## config.mk

```make
export PLATFORM = ihp-sg13g2
export DESIGN_NAME = mitm_chunk_sequencer
export DESIGN_NICKNAME = d
export VERILOG_FILES = /design/src/rtl/mitm_chunk_sequencer.sv
export SDC_FILE = /design/constraint.sdc
export NUM_CORES = 1
export LEC_CHECK = 0
export ABC_CLOCK_PERIOD_IN_PS = 2500
export BUFFER_PORTS_ARGS = -buffer_cell sg13g2_buf_2
export CAP_MARGIN = 15
export CORE_MARGIN = 35
export CORE_UTILIZATION = 45
export CTS_BUF_LIST = sg13g2_buf_16
export CTS_CLUSTER_SIZE = 5
export DETAILED_ROUTE_END_ITERATION = 7
export GPL_TIMING_DRIVEN = 1
export PLACE_DENSITY = 0.74
export SLEW_MARGIN = 10
export SYNTH_ARGS = -nofsm -noshare
export SYNTH_HDL_FRONTEND = slang
export SYNTH_SLANG_ARGS = --single-unit
```

## constraint.sdc

```tcl
create_clock -name sys_clk -period 2.5 [get_ports sys_clk]
set_clock_uncertainty 0.15 [all_clocks]
set_input_delay 0.125 -clock sys_clk [delete_from_list [all_inputs] [get_ports sys_clk]]
set_output_delay 0.125 -clock sys_clk [all_outputs]
set_load 0.02 [all_outputs]
```

## src/rtl/mitm_chunk_sequencer.sv

```systemverilog
// mitm_chunk_sequencer
//
// Sequences chunk-by-chunk transfers for a man-in-the-middle serial bus
// interposer. At the start of every bus transaction it latches the user mode,
// then for each chunk it tells the bus controller to start a chunk of a given
// size. It also decides whether the MISO data seen by the host is the real
// device reply or a substitute pattern. The first MOSI chunk of a transaction
// is treated as the command byte. In SUB_MATCH mode substitution is armed only
// when that command equals MATCH_CMD.
//
// Ports
//   sys_clk          sole clock
//   rst              synchronous active-high reset
//   mode_select      user mode (00/01 forward, 10 substitute all, 11 substitute on match)
//   comm_active      bus transaction in progress
//   bus_ready        bus controller idle and ready for a command
//   real_miso_data   last captured MISO chunk
//   real_mosi_data   last captured MOSI chunk
//   cmd_next_chunk   one-cycle pulse: start the next chunk
//   cmd_finish       one-cycle pulse: end the transaction
//   next_chunk_size  size in bits of the chunk being started
//   fake_miso_select substitute MISO for the chunk being started
//   fake_mosi_select substitute MOSI (never used, always 0)
//   fake_miso_data   substitute MISO pattern
//   fake_mosi_data   substitute MOSI pattern (always 0)
//   chunk_count      chunks completed in the current transaction (saturating)
//   last_cmd         first MOSI chunk of the current/last transaction
//   match_hit        substitution armed for the current/last transaction
module mitm_chunk_sequencer #(
    parameter int                  BUF_SIZE         = 9,
    parameter int                  CHUNK_SIZE_WIDTH = $clog2(BUF_SIZE + 1),
    parameter int                  MODE_WIDTH       = 2,
    parameter int                  CMD_LEN          = 8,
    parameter logic [CMD_LEN-1:0]  MATCH_CMD        = 8'h03,
    parameter logic [BUF_SIZE-1:0] FAKE_MISO        = 9'h0A5
) (
    input  logic                        sys_clk,
    input  logic                        rst,
    input  logic [MODE_WIDTH-1:0]       mode_select,
    input  logic                        comm_active,
    input  logic                        bus_ready,
    input  logic [BUF_SIZE-1:0]         real_miso_data,
    input  logic [BUF_SIZE-1:0]         real_mosi_data,
    output logic                        cmd_next_chunk,
    output logic                        cmd_finish,
    output logic [CHUNK_SIZE_WIDTH-1:0] next_chunk_size,
    output logic                        fake_miso_select,
    output logic                        fake_mosi_select,
    output logic [BUF_SIZE-1:0]         fake_miso_data,
    output logic [BUF_SIZE-1:0]         fake_mosi_data,
    output logic [7:0]                  chunk_count,
    output logic [CMD_LEN-1:0]          last_cmd,
    output logic                        match_hit
);

    localparam logic [MODE_WIDTH-1:0] MODE_FWD       = MODE_WIDTH'(1);
    localparam logic [MODE_WIDTH-1:0] MODE_SUB_ALL   = MODE_WIDTH'(2);
    localparam logic [MODE_WIDTH-1:0] MODE_SUB_MATCH = MODE_WIDTH'(3);

    localparam logic [CHUNK_SIZE_WIDTH-1:0] SIZE_FIRST = CHUNK_SIZE_WIDTH'(CMD_LEN);
    localparam logic [CHUNK_SIZE_WIDTH-1:0] SIZE_FULL  = CHUNK_SIZE_WIDTH'(BUF_SIZE);

    typedef enum logic [2:0] {
        S_SYNC,
        S_IDLE,
        S_ISSUE,
        S_WAIT_BUSY,
        S_WAIT_DONE,
        S_FINISH
    } state_t;

    state_t                state;
    logic [MODE_WIDTH-1:0] mode_q;

    function automatic logic [7:0] sat_inc8(input logic [7:0] v);
        return (v == 8'hFF) ? v : v + 8'd1;
    endfunction

    // Mode 00 is an alias for FORWARD; normalising on latch keeps the
    // rest of the decode to three cases.
    function automatic logic [MODE_WIDTH-1:0] norm_mode(input logic [MODE_WIDTH-1:0] m);
        return (m == '0) ? MODE_FWD : m;
    endfunction

    logic [MODE_WIDTH-1:0] mode_latch;
    logic [CMD_LEN-1:0]    mosi_cmd;
    logic                  cmd_matches;
    logic                  hit_next;
    logic                  first_sel;
    logic [BUF_SIZE-1:0]   first_data;
    logic                  later_sel;
    logic [BUF_SIZE-1:0]   later_data;
    logic                  unused_inputs;

    assign mode_latch  = norm_mode(mode_select);
    assign mosi_cmd    = real_mosi_data[CMD_LEN-1:0];
    assign cmd_matches = (mode_q == MODE_SUB_MATCH) && (mosi_cmd == MATCH_CMD);

    // match_hit as it will be after the chunk completing now: freshly
    // decided when the command chunk completes, otherwise unchanged.
    assign hit_next = (chunk_count == 8'd0) ? cmd_matches : match_hit;

    // The first chunk is the command: only SUB_ALL substitutes it.
    assign first_sel  = (mode_latch == MODE_SUB_ALL);
    assign first_data = (mode_latch == MODE_SUB_ALL) ? FAKE_MISO : '0;

    assign later_sel  = (mode_q == MODE_SUB_ALL) ||
                        ((mode_q == MODE_SUB_MATCH) && hit_next);
    assign later_data = ((mode_q == MODE_SUB_ALL) || (mode_q == MODE_SUB_MATCH)) ?
                        FAKE_MISO : '0;

    // MISO captures and MOSI bits above the command field do not steer
    // the sequencer.
    assign unused_inputs = ^{real_miso_data, real_mosi_data};

    always_ff @(posedge sys_clk) begin
        if (rst) begin
            state            <= S_SYNC;
            mode_q           <= MODE_FWD;
            cmd_next_chunk   <= 1'b0;
            cmd_finish       <= 1'b0;
            next_chunk_size  <= '0;
            fake_miso_select <= 1'b0;
            fake_mosi_select <= 1'b0;
            fake_miso_data   <= '0;
            fake_mosi_data   <= '0;
            chunk_count      <= 8'd0;
            last_cmd         <= '0;
            match_hit        <= 1'b0;
        end else begin
            // Command outputs are single-cycle pulses.
            cmd_next_chunk <= 1'b0;
            cmd_finish     <= 1'b0;

            case (state)
                // Never join a transaction that is already in flight.
                S_SYNC: begin
                    if (!comm_active) begin
                        state <= S_IDLE;
                    end
                end

                S_IDLE: begin
                    if (comm_active && bus_ready) begin
                        mode_q           <= mode_latch;
                        chunk_count      <= 8'd0;
                        match_hit        <= 1'b0;
                        cmd_next_chunk   <= 1'b1;
                        next_chunk_size  <= SIZE_FIRST;
                        fake_miso_select <= first_sel;
                        fake_miso_data   <= first_data;
                        fake_mosi_select <= 1'b0;
                        fake_mosi_data   <= '0;
                        state            <= S_ISSUE;
                    end
                end

                S_ISSUE: begin
                    state <= S_WAIT_BUSY;
                end

                // Host ended the transaction before the chunk started:
                // nothing was transferred, so the count is left alone.
                S_WAIT_BUSY: begin
                    if (!comm_active && bus_ready) begin
                        cmd_finish <= 1'b1;
                        state      <= S_FINISH;
                    end else if (!bus_ready) begin
                        state <= S_WAIT_DONE;
                    end
                end

                S_WAIT_DONE: begin
                    if (bus_ready) begin
                        chunk_count <= sat_inc8(chunk_count);
                        if (chunk_count == 8'd0) begin
                            last_cmd  <= mosi_cmd;
                            match_hit <= cmd_matches;
                        end
                        if (comm_active) begin
                            cmd_next_chunk   <= 1'b1;
                            next_chunk_size  <= SIZE_FULL;
                            fake_miso_select <= later_sel;
                            fake_miso_data   <= later_data;
                            fake_mosi_select <= 1'b0;
                            fake_mosi_data   <= '0;
                            state            <= S_ISSUE;
                        end else begin
                            cmd_finish <= 1'b1;
                            state      <= S_FINISH;
                        end
                    end
                end

                S_FINISH: begin
                    state <= S_IDLE;
                end

                default: begin
                    state <= S_SYNC;
                end
            endcase
        end
    end

endmodule

```

Word-level counts from Yosys, hierarchy flattened
Index checks and enable logic that the tools add are counted.

word-level totals
  register bits = 48
  input bits = 24
  output and inout bits = 43
  logic and storage cells = 91

operators by class
  $add $sub $neg = 1
  equal/unequal tests = 16
  muxes and demuxes = 45
  reductions and logical operators = 17

operators by type and width
  operator                                                          count
  9-bit 2-to-1 mux                                                  6
  8-bit 2-to-1 mux                                                  5
  9-bit case mux with 2 select lines                                2
  3-bit 2-to-1 mux                                                  6
  3-bit case mux with 6 select lines                                1
  8-bit case mux with 2 select lines                                1
  1-bit 2-to-1 mux                                                  14
  4-bit 2-to-1 mux                                                  3
  4-bit AND reduction                                               3
  2-bit != test (second input constant)                             5
  1-bit case mux with 2 select lines                                5
  8-bit by 1-bit adder with 8-bit output (second input constant)    1
  8-bit by 2-bit == test with 1-bit output (second input constant)  1
  8-bit == test (second input constant)                             1
  8-bit logical NOT                                                 1
  4-bit case mux with 2 select lines                                1
  2-bit == test (second input constant)                             3
  3-bit by 2-bit == test with 1-bit output (second input constant)  2
  3-bit == test (second input constant)                             2
  3-bit AND reduction                                               2
  1-bit logical AND                                                 4
  3-bit by 1-bit == test with 1-bit output (second input constant)  1
  3-bit logical NOT                                                 1
  3-bit != test (second input constant)                             1
  other kinds (6)                                                   7

Depth between registers and ports, before layout
Gate-level depths: netlist of the first run.

  depth in word-level cells = 8
  mapped depth = 7
  depth with buffers taken out = 5

Worst setup path after synthesis of the first run
Ideal clock, no wire load.

  path type = flip-flop to flip-flop
  start = register chunk_count[0]
  end = register chunk_count[4]
  setup time = 0.126 ns
  arrival time = 1.012 ns
  data required time = 2.224 ns
  slack = 1.212 ns
  stages on the path, launching flop included = 6
  buffers on the path = 0
  period minus slack after synthesis = 1.288 ns
  cell sequence = dfrbpq_1 -> nand4_1 -> nor4_2 -> nand2b_2 -> o21ai_1 -> a21oi_1

between the ends
  word-level cells in the longest chain between the ends = 4
  elaborated cells between the ends (all ways) = 7
  classes of those cells = add/sub (1); eq/ne (2); mux (3); reduce/logical (1)

RTL lines
  item                                    line  source
  start: declaration                      51    output logic [7:0] chunk_count,
  start signal: assignment                175   chunk_count <= sat_inc8(chunk_count);
  8-bit by 1-bit adder with 8-bit output  76    return (v == 8'hFF) ? v : v + 8'd1;
  8-bit 2-to-1 mux                        76
  8-bit 2-to-1 mux                        174   if (bus_ready) begin
  8-bit case mux with 2 select lines      135   case (state)

Several ways; a longest one is shown, not always the timed one. The select of a mux whose other input is x is not followed.
A chain may end at the register's enable or synchronous reset.

Worst setup path in the final report of the first run
  start = register chunk_count[6]
  end = register last_cmd[5]

between the ends
  word-level cells in the longest chain between the ends = 2

RTL lines
  item                           line  source
  8-bit logical NOT              176   if (chunk_count == 8'd0) begin
  3-bit AND reduction (no line)  n/a
  end signal: assignment         177   last_cmd <= mosi_cmd;
  end: declaration               52    output logic [CMD_LEN-1:0] last_cmd,

No other way between the ends.

==> impl_metrics.tcl, run 1 <==
set metrics [dict create \
    cp_max_fo 6 \
    sw_frac_of_total 0.153 \
    vias_per_cell 5.20 \
    grt_pass1_wl_mm 9.19 \
    finalInstanceArea_sq_um 3590 \
    core_area_sq_um 5990 \
    diodes 0 \
    cts_buffer_depth 2 \
    drt_iter0_markers 49 \
    wl_metal2_mm 3.38 \
    synth_area_sq_um 2860 \
    port_buffers 39 \
    drt-pass1-iter-count 4 \
    synthFlopType "dfrbpq_1" \
    drive_above_1_share 0.206 \
    busiest_layer "Metal2" \
    cp-end-kind "flop" \
    p_switching_w 0.000166 \
    cpPeakStageDelay_ns 0.22 \
    metal4_usage 0 \
    die_w_um 150 \
    cts.htree.levels 2 \
    grt_util_metal3 0.0649 \
    drv_fanout 0 \
    drc_errors 0 \
    numClockSinks 28 \
    fin_ws_ns 1.05 \
    drt_wl_total_mm 6.40 \
    crit_type "reg -> reg" \
    postCtsSetupBuffers 0 \
    rows 20 \
    tap_cells 0 \
    wl_per_cell_um 25.4 \
    finalCritPeriodShare 0.579 \
    required_ns 2.37 \
    yosysSeqAreaShare 0.480 \
    cp_cell_sequence "nor4_1 -> nand2_1 -> or2_1 -> buf_1 -> mux2_1 -> and2_1" \
    cp-start-kind "flop" \
    period_needed_ns 1.45 \
    grt_usage 0.0385 \
    area_delta_synth_final_pct 25.5 \
    pwr-share-clk 0.383 \
    hold_slack_ns 0.0135 \
    start_util 0.478 \
    drv_cap 0 \
    cts_hold_buffers 0 \
    syn_inst 183 \
    num_vias 1310 \
    finalHoldViolCount 0 \
    pin_count 67 \
    ys_seq_elements 28 \
    insertion_delay_ns 0.14 \
    p_per_area_nw_per_um2 303 \
    place_congestion 0.527 \
    leakage_nw 171 \
    rsz0062_at_grt "no" \
    synth_top_cell_by_area "dfrbpq_1" \
    nets 278 \
    yosysWarnings 1 \
    wl_metal4_um 32 \
    gr-usage-metal2 0.0921 \
    detail-route-antenna-nets 0 \
    grt_max_degree 9 \
    overflow 0 \
    pwr-share-seq 0.564 \
    dp_hpwl_mm 5.30 \
    status "complete, no violations" \
    clkTransAtPathRegs_ns 0.02 \
    grt_pass1_vias 1350 \
    slew_headroom 0.851 \
    r2r_setup_slack_ns 1.05 \
    worst_ep_arrival_time_ns 1.32 \
    max_freq_ghz 0.691 \
    synth_most_common_cell "dfrbpq_1" \
    total_power_w 0.00109 \
    tns_ns 0 \
    syn-mean-instance-area_sq_um 15.6 \
    vdd.ir_drop.worst_v 0.00301 \
    antenna_found_initial 0 \
    dpl-instance-area_sq_um 3360 \
    critPathBufInv 1 \
    synth_top_area_frac 0.480 \
    cts_resized 0 \
    wl_metal3_mm 2.98 \
    die_area_sq_um 22400 \
    synth_area_leaders "dfrbpq_1 (48%), a21oi_1 (5.4%), buf_1 (5.3%), mux2_1 (4.4%), nor2_1 (3.6%)" \
    synth_cell_types 33 \
    cts_tree "done" \
    timing.critical_path.max_delay_family "simple AND/OR/NAND/NOR gates" \
    clock-root-buffer "buf_16" \
    worst_pin_slew_ns 0.374 \
    netlist_top_cells_count "dfrbpq_1 (28), buf_1 (21), a21oi_1 (17)" \
    pwr-share-comb 0.053 \
    cts_buffers 5 \
    die_height_um 150 \
    hold_path_class "in -> reg" \
    dpl_worst_slack_ns 1.07 \
    maxSlewViolCount 0 \
    final-setup-viol-count 0 \
    slowest_stage "dfrbpq_1" \
    intPower_w 0.000919 \
]
==> flip-flops by register name (all words and copies together) (netlist names) <==
name	cells
match_hit	1
cmd_next_chunk	1
fake_miso_data	1
chunk_count	8
fake_miso_select	1
mode_q	2
state	3
next_chunk_size	2
cmd_finish	1
last_cmd	8
==> power by group through the flow <==
stage	Combinational, W	Clock, W	Sequential [W]
2_1_floorplan	0.0000427	0	0.000618
3_3_place_gp	0.0000541	0	0.000617
3_5_place_dp	0.0000545	0	0.000617
4_1_cts	0.0000547	0.000422	0.000613
5_1_grt	0.0000647	0.000435	0.000613
6_report	0.0000575	0.000416	0.000613
==> final timing paths <==
path,depth (start not counted),from,end
worst max register to register,6,chunk_count[6],last_cmd[5]
worst max-delay path,6,chunk_count[6],last_cmd[5]
worst min-delay path,2,comm_active,cmd_finish
worst min register to register,2,fake_miso_select,fake_miso_select
==> layout make-up <==
class                      instances  area, sq um
timing repair buffer              46          405
sequential                        28         1370
multi-input combinational        117         1200
clock buffer                       5          227
fill                             318         2400
inverter                          11         59.9
tie                               45          327
==> logic make-up after synthesis <==
group                  count (synthesis)  synth area share
AO/OA/AOI/OAI                         34             0.118
AND/OR/NAND/NOR                       76             0.257
other                                  2           0.00508
flip-flops                            28             0.480
multiplexers                           7            0.0444
buffers and inverters                 36            0.0958
==> layout by cell type, fill, tap and decap left out <==
cell type | netlist | layout
nor3_1 | 7 | 7
buf_2 | 1 | 39
inv_1 | 11 | 11
nor2b_1 | 6 | 6
o21ai_1 | 10 | 10
buf_1 | 21 | 7
a21o_1 | 3 | 3
nand3_1 | 4 | 4
nor4_2 | 1 | 1
nor3_2 | 3 | 3
nand4_1 | 3 | 3
tielo | 1 | 17
or2_1 | 2 | 2
buf_16 | 0 | 5
a21oi_1 | 17 | 17
and3_1 | 2 | 2
nand2b_1 | 4 | 4
a22oi_1 | 1 | 1
and2_1 | 11 | 11
dfrbpq_1 | 28 | 28
nand3b_1 | 3 | 3
nand2b_2 | 3 | 3
nand2_1 | 9 | 9
a21oi_2 | 1 | 1
mux2_1 | 7 | 7
nor4_1 | 2 | 2
nor2_1 | 14 | 14
or4_1 | 1 | 1
or3_1 | 1 | 1
a221oi_1 | 2 | 2
tiehi | 1 | 28
==> through the flow <==
step / cells / util
global placement: 247 / 0.562
detailed placement: 247 / 0.562
finish: 252 / 0.599
global route: 252 / 0.599
CTS: 252 / 0.599
floorplan: 226 / -
==> per-layer routing <==
metal | vias to the layer above | part of all wire
Metal5 | - | 0
Metal3 | 10 | 0.47
Metal2 | 580 | 0.53
Metal1 | 720 | -
Metal4 | 0 | 0.0050
(Power assumes the default switching activity.)
==> run 2: changes to the inputs <==
Settings changed: ABC_CLOCK_PERIOD_IN_PS 2500 to 1300, PLACE_DENSITY 0.74 to 0.77.
Clock period 2.5 ns to 1.3 ns, I/O delays scaled along.
==> run 2 against run 1 <==
  * Global-route usage is essentially flat
  * Via count up 1.9%
  * Sequential power up 92%
  * Clock power grew 89%
  * Worst hold slack better by 0.016 ns
  * Utilization increased by 3.5 points
  * Combinational power increased by 110%
  * Clock-buffer cell count did not move
  * Cell count is 7.1% higher
  * Critical endpoint is now chunk_count[5]
  * Largest cell class unchanged
==> impl_metrics.tcl, run 2 (same netlist as run 1, synthesis figures left out) <==
set metrics [dict create \
    die_area_sq_um 22400 \
    detail-route-antenna-nets 0 \
    grt_pass1_vias 1376 \
    cpPeakStageDelay_ns 0.37 \
    vdd.ir_drop.worst_v 0.00783 \
    rows 20 \
    layout_common_cells "buf_2 (40), tiehi (28), dfrbpq_1 (27)" \
    cts_tree "done" \
    required_ns 1.16 \
    cp-end-kind "flop" \
    p_per_area_nw_per_um2 551 \
    vias_per_cell 4.94 \
    n_fill_cell 335 \
    core_area_sq_um 5990 \
    slew_headroom 0.916 \
    overflow 0 \
    wl_metal3_mm 2.93 \
    intPower_w 0.00178 \
    reg2reg_depth 6 \
    tns_ns 0 \
    postLayoutCoreUtil 0.634 \
    grt_max_degree 9 \
    timing.critical_path.max_delay_family "buffers and inverters" \
    dpl-instance-area_sq_um 3450 \
    max_freq_ghz 0.805 \
    cp.depth 8 \
    cp_cell_sequence "dlygate4sd3_1 -> buf_8 -> nand3b_1 -> nor3_2 -> buf_1 -> a21oi_1 -> nor2_1 -> nor3_1" \
    grt_usage 0.0386 \
    cp-start-kind "primary input" \
    drive_above_1_share 0.222 \
    drv_cap 0 \
    hold_path_class "in -> reg" \
    drt_iter0_markers 72 \
    rsz0062_at_grt "yes" \
    pwr-share-comb 0.059 \
    cp_max_fo 7 \
    numClockSinks 28 \
    place_congestion 0.519 \
    area_delta_synth_final_pct 32.7 \
    final-setup-viol-count 0 \
    drt-pass1-iter-count 4 \
    leakage_nw 155 \
    finalCritPeriodShare 0.955 \
    nets 296 \
    drt_wl_total_mm 6.56 \
    top_regs "chunk_count: 8 flops, last_cmd: 8 flops, state: 3 flops" \
    hold_slack_ns 0.0292 \
    finalInstanceArea_sq_um 3800 \
    grt_pass1_wl_mm 9.23 \
    maxSlewViolCount 0 \
    die_w_um 150 \
    period_needed_ns 1.24 \
    cts_buffer_depth 2 \
    critPathBufInv 3 \
    wl_metal2_mm 3.60 \
    cts.htree.levels 2 \
    cts_buffers 5 \
    start_util 0.478 \
    drc_errors 0 \
    dp_hpwl_mm 5.39 \
    drv_fanout 0 \
    slowest_stage "dlygate4sd3_1" \
    wl_per_cell_um 24.3 \
    diodes 0 \
    finalHoldViolCount 0 \
    insertion_delay_ns 0.14 \
    clkTransAtPathRegs_ns 0.02 \
    final_common_cell "buf_2" \
    wl_metal4_um 29 \
    p_switching_w 0.000313 \
    pwr-share-seq 0.564 \
    status "complete, no violations" \
    sw_frac_of_total 0.150 \
    worst_ep_arrival_time_ns 1.10 \
    worst_pin_slew_ns 0.210 \
    num_vias 1335 \
    die_height_um 150 \
    pwr-share-clk 0.377 \
    clock-root-buffer "buf_16" \
    antenna_found_initial 0 \
    hold_depth 4 \
    crit_type "in -> reg" \
    tap_cells 0 \
    port_buffers 39 \
    top_layer "Metal4" \
    pin_count 67 \
]
## run 2: final timing paths
check,slack (ns),endpoint,start
min reg2reg,0.13,next_chunk_size[3],next_chunk_size[3]
max,0.06,chunk_count[5],comm_active
max reg2reg,0.08,last_cmd[5],chunk_count[0]
min,0.03,last_cmd[0],real_mosi_data[0]
## run 2: stage by stage
stage / instances / setup slack [ns] / total power (W)
2_1_floorplan: 226 / 0.0117 / 0.00127
3_3_place_gp: 258 / 0.0707 / 0.00129
3_5_place_dp: 258 / 0.0595 / 0.00129
4_1_cts: 266 / 0.0407 / 0.00210
5_1_grt: 270 / -0.0135 / 0.00215
6_report: 270 / 0.0580 / 0.00209
## run 2: cell type report
type / instances / area, sq um / area share
clock buffers: 5 / 227 / 0.0598
repair buffers: 64 / 588 / 0.155
inverters: 11 / 59.9 / 0.0158
multi-input cells: 117 / 1220 / 0.322
tie cells: 45 / 327 / 0.0860
flip-flops and latches: 28 / 1370 / 0.362
## run 2: worst reg2reg max path: cells and delay by family (launching register included)
kind	cells	stage delay (ns)
and+or+nand+nor	4	0.50
muxes	1	0.14
DFF	1	0.21
buffers and inverters	1	0.11
## run 2: repair_timing
| item | in CTS | in global routing |
|---|---|---|
| gates resized for setup | 0 | 9 |
| endpoints found under the setup margin | 0 | 10 |
| hold buffers | 3 | 0 |
| endpoints found under the hold margin | 3 | 0 |
| setup buffers | 0 | 4 |
## run 2: routing by layer
layer   GRT usage  vias to the layer above
Metal1          -                      756
Metal2     0.0945                      567
Metal4          0                        0
Metal5          0                        -
Metal3     0.0632                       12
## run 2: power groups by stage
| stage | combinational (W) | clock [W] | sequential [W] |
|---|---|---|---|
| finish | 0.000122 | 0.000788 | 0.00118 |
| global route | 0.000137 | 0.000828 | 0.00118 |
| CTS | 0.000112 | 0.000804 | 0.00118 |
| detailed placement | 0.000106 | 0 | 0.00119 |
| global placement | 0.000105 | 0 | 0.00119 |
| floorplan | 0.0000820 | 0 | 0.00119 |
==> run 3: changes to the inputs <==
Settings changed: ABC_CLOCK_PERIOD_IN_PS 1300 to 1100.
Clock period 1.3 ns to 1.1 ns, I/O delays scaled along.
==> run 3 against run 2 <==
  * The flow now finishes with violations (setup timing)
  * Global-route usage up 0.20 points
  * Via count up 8.2%
  * Die area unchanged
  * Clock-buffer cell count unchanged
  * Worst hold slack worse by 0.0040 ns
==> impl_metrics.tcl, run 3 (same netlist as run 1, synthesis figures left out) <==
set metrics [dict create \
    timing.critical_path.max_delay_family "simple AND/OR/NAND/NOR gates" \
    cts_buffers 5 \
    drv_fanout 0 \
    grt_pass1_vias 1471 \
    finalCritPeriodShare 1.10 \
    diodes 0 \
    status "finished, violations left" \
    leakage_nw 141 \
    grt_max_degree 9 \
    drt_wl_total_mm 7.09 \
    maxSlewViolCount 0 \
    vdd.ir_drop.worst_v 0.00926 \
    drv_cap 0 \
    die_height_um 150 \
    die_area_sq_um 22400 \
    grt_pass1_wl_mm 9.85 \
    layout_common_cells "buf_2 (46), buf_1 (34), tiehi (28)" \
    crit_type "reg -> reg" \
    postLayoutCoreUtil 0.688 \
    slowest_stage "dfrbpq_2" \
    cp_max_fo 6 \
    finalHoldViolCount 0 \
    period_needed_ns 1.21 \
    seqCellArea_sq_um 1390 \
    die_w_um 150 \
    overflow 0 \
    rsz0062_at_grt "yes" \
    wl_metal4_um 72 \
    wl_per_cell_um 23.9 \
    place_congestion 0.529 \
    dpl-instance-area_sq_um 3650 \
    placedCellCount 282 \
    drive_above_1_share 0.290 \
    antenna_found_initial 0 \
    clock-root-buffer "buf_16" \
    worst_pin_slew_ns 0.176 \
    start_util 0.478 \
    critPathBufInv 3 \
    grt_usage 0.0406 \
    final-setup-viol-count 18 \
    failed_checks "setup timing" \
    cpPeakStageDelay_ns 0.19 \
    tap_cells 0 \
    final-instance-count-excl-fill 297 \
    cp-end-kind "flop" \
    cp_cell_sequence "buf_8 -> nand4_1 -> buf_4 -> nor3_2 -> buf_1 -> a21oi_1 -> nor2_1 -> nor3_2" \
    drt_iter0_markers 68 \
    fin_ws_ns -0.108 \
    drc_errors 0 \
    dp_hpwl_mm 5.82 \
    r2r_setup_slack_ns -0.11 \
    top_layer "Metal4" \
    cts_buffer_depth 2 \
    numClockSinks 28 \
    n_fill_cell 303 \
    cpMostUsedCell "nor3_2" \
    cp-start-kind "flop" \
    wl_metal2_mm 4.01 \
    drt-pass1-iter-count 4 \
    cts_tree "done" \
    vias_per_cell 4.86 \
    required_ns 0.96 \
    area_delta_synth_final_pct 44.0 \
    cts.htree.levels 2 \
    p_per_area_nw_per_um2 608 \
    final_common_cell "buf_2" \
    detail-route-antenna-nets 0 \
    port_buffers 39 \
    wl_metal3_mm 3.00 \
    insertion_delay_ns 0.13 \
    dpl_worst_slack_ns -0.111 \
    pin_count 67 \
    multi_input_area_sq_um 1280 \
    top_regs "chunk_count: 8 flops, last_cmd: 8 flops, state: 3 flops" \
    rows 20 \
    max_freq_ghz 0.828 \
    slew_headroom 0.930 \
    worst_ep_arrival_time_ns 1.07 \
    hold_path_class "in -> reg" \
    core_area_sq_um 5990 \
    nets 320 \
    finalInstanceArea_sq_um 4120 \
    num_vias 1444 \
    clkTransAtPathRegs_ns 0.02 \
]
==> run 3: changes by cell type in the layout (fill, tap and decap cells not counted), sizes merged <==
cell,delta
inv,+3
buf,+24
==> run 3: tightest hold or removal path, stage by stage <==
cell and delay (ns):
buf_2 0.06, inv_1 0.03, or2_1 0.08, a21oi_2 0.05
==> run 3: where the power goes <==
| part | switching [W] | internal, W |
|---|---|---|
| logic | 0.0000972 | 0.0000576 |
| registers | 0.00000614 | 0.00139 |
| clock network | 0.000281 | 0.000670 |
==> run 3: layout make-up <==
cell class / instances / share of cell area
clock buffer: 5 / 0.0551
multi-input combinational: 117 / 0.310
sequential: 28 / 0.337
clock inverter: 3 / 0.00397
timing repair buffer: 88 / 0.200
inverter: 11 / 0.0145
tie: 45 / 0.0793
==> run 3: path summary, 6_finish.rpt <==
path,from,end,depth (start not counted)
setup / recovery,chunk_count[0],chunk_count[5],8
hold reg to reg,fake_miso_select,fake_miso_select,2
hold / removal,real_mosi_data[0],last_cmd[0],4
setup reg to reg,chunk_count[0],chunk_count[5],8
==> run 3: timing repair <==
action	in CTS	in global routing
cloned	0	0
resized for setup	7	18
pin swaps	9	8
hold buffers	3	0
setup buffers	1	3
hold endpoints to repair	8	0
setup endpoints to repair	18	23
==> run 3: layer usage <==
metal,global-route usage,up-vias
Metal1,-,809
Metal2,0.103,621
Metal3,0.0638,14
Metal4,0,0
Metal5,0,-
==> run 3: metrics by stage <==
stage | total power (W) | hold slack [ns] | setup TNS, ns
after floorplan | 0.00150 | -0.0387 | -0.968
after global placement | 0.00154 | 0.0824 | -0.758
after detailed placement | 0.00154 | 0.0842 | -1.02
after CTS | 0.00250 | 0.0312 | -0.653
after global routing | 0.00257 | 0.0289 | -2.36
final | 0.00250 | 0.0253 | -1.12
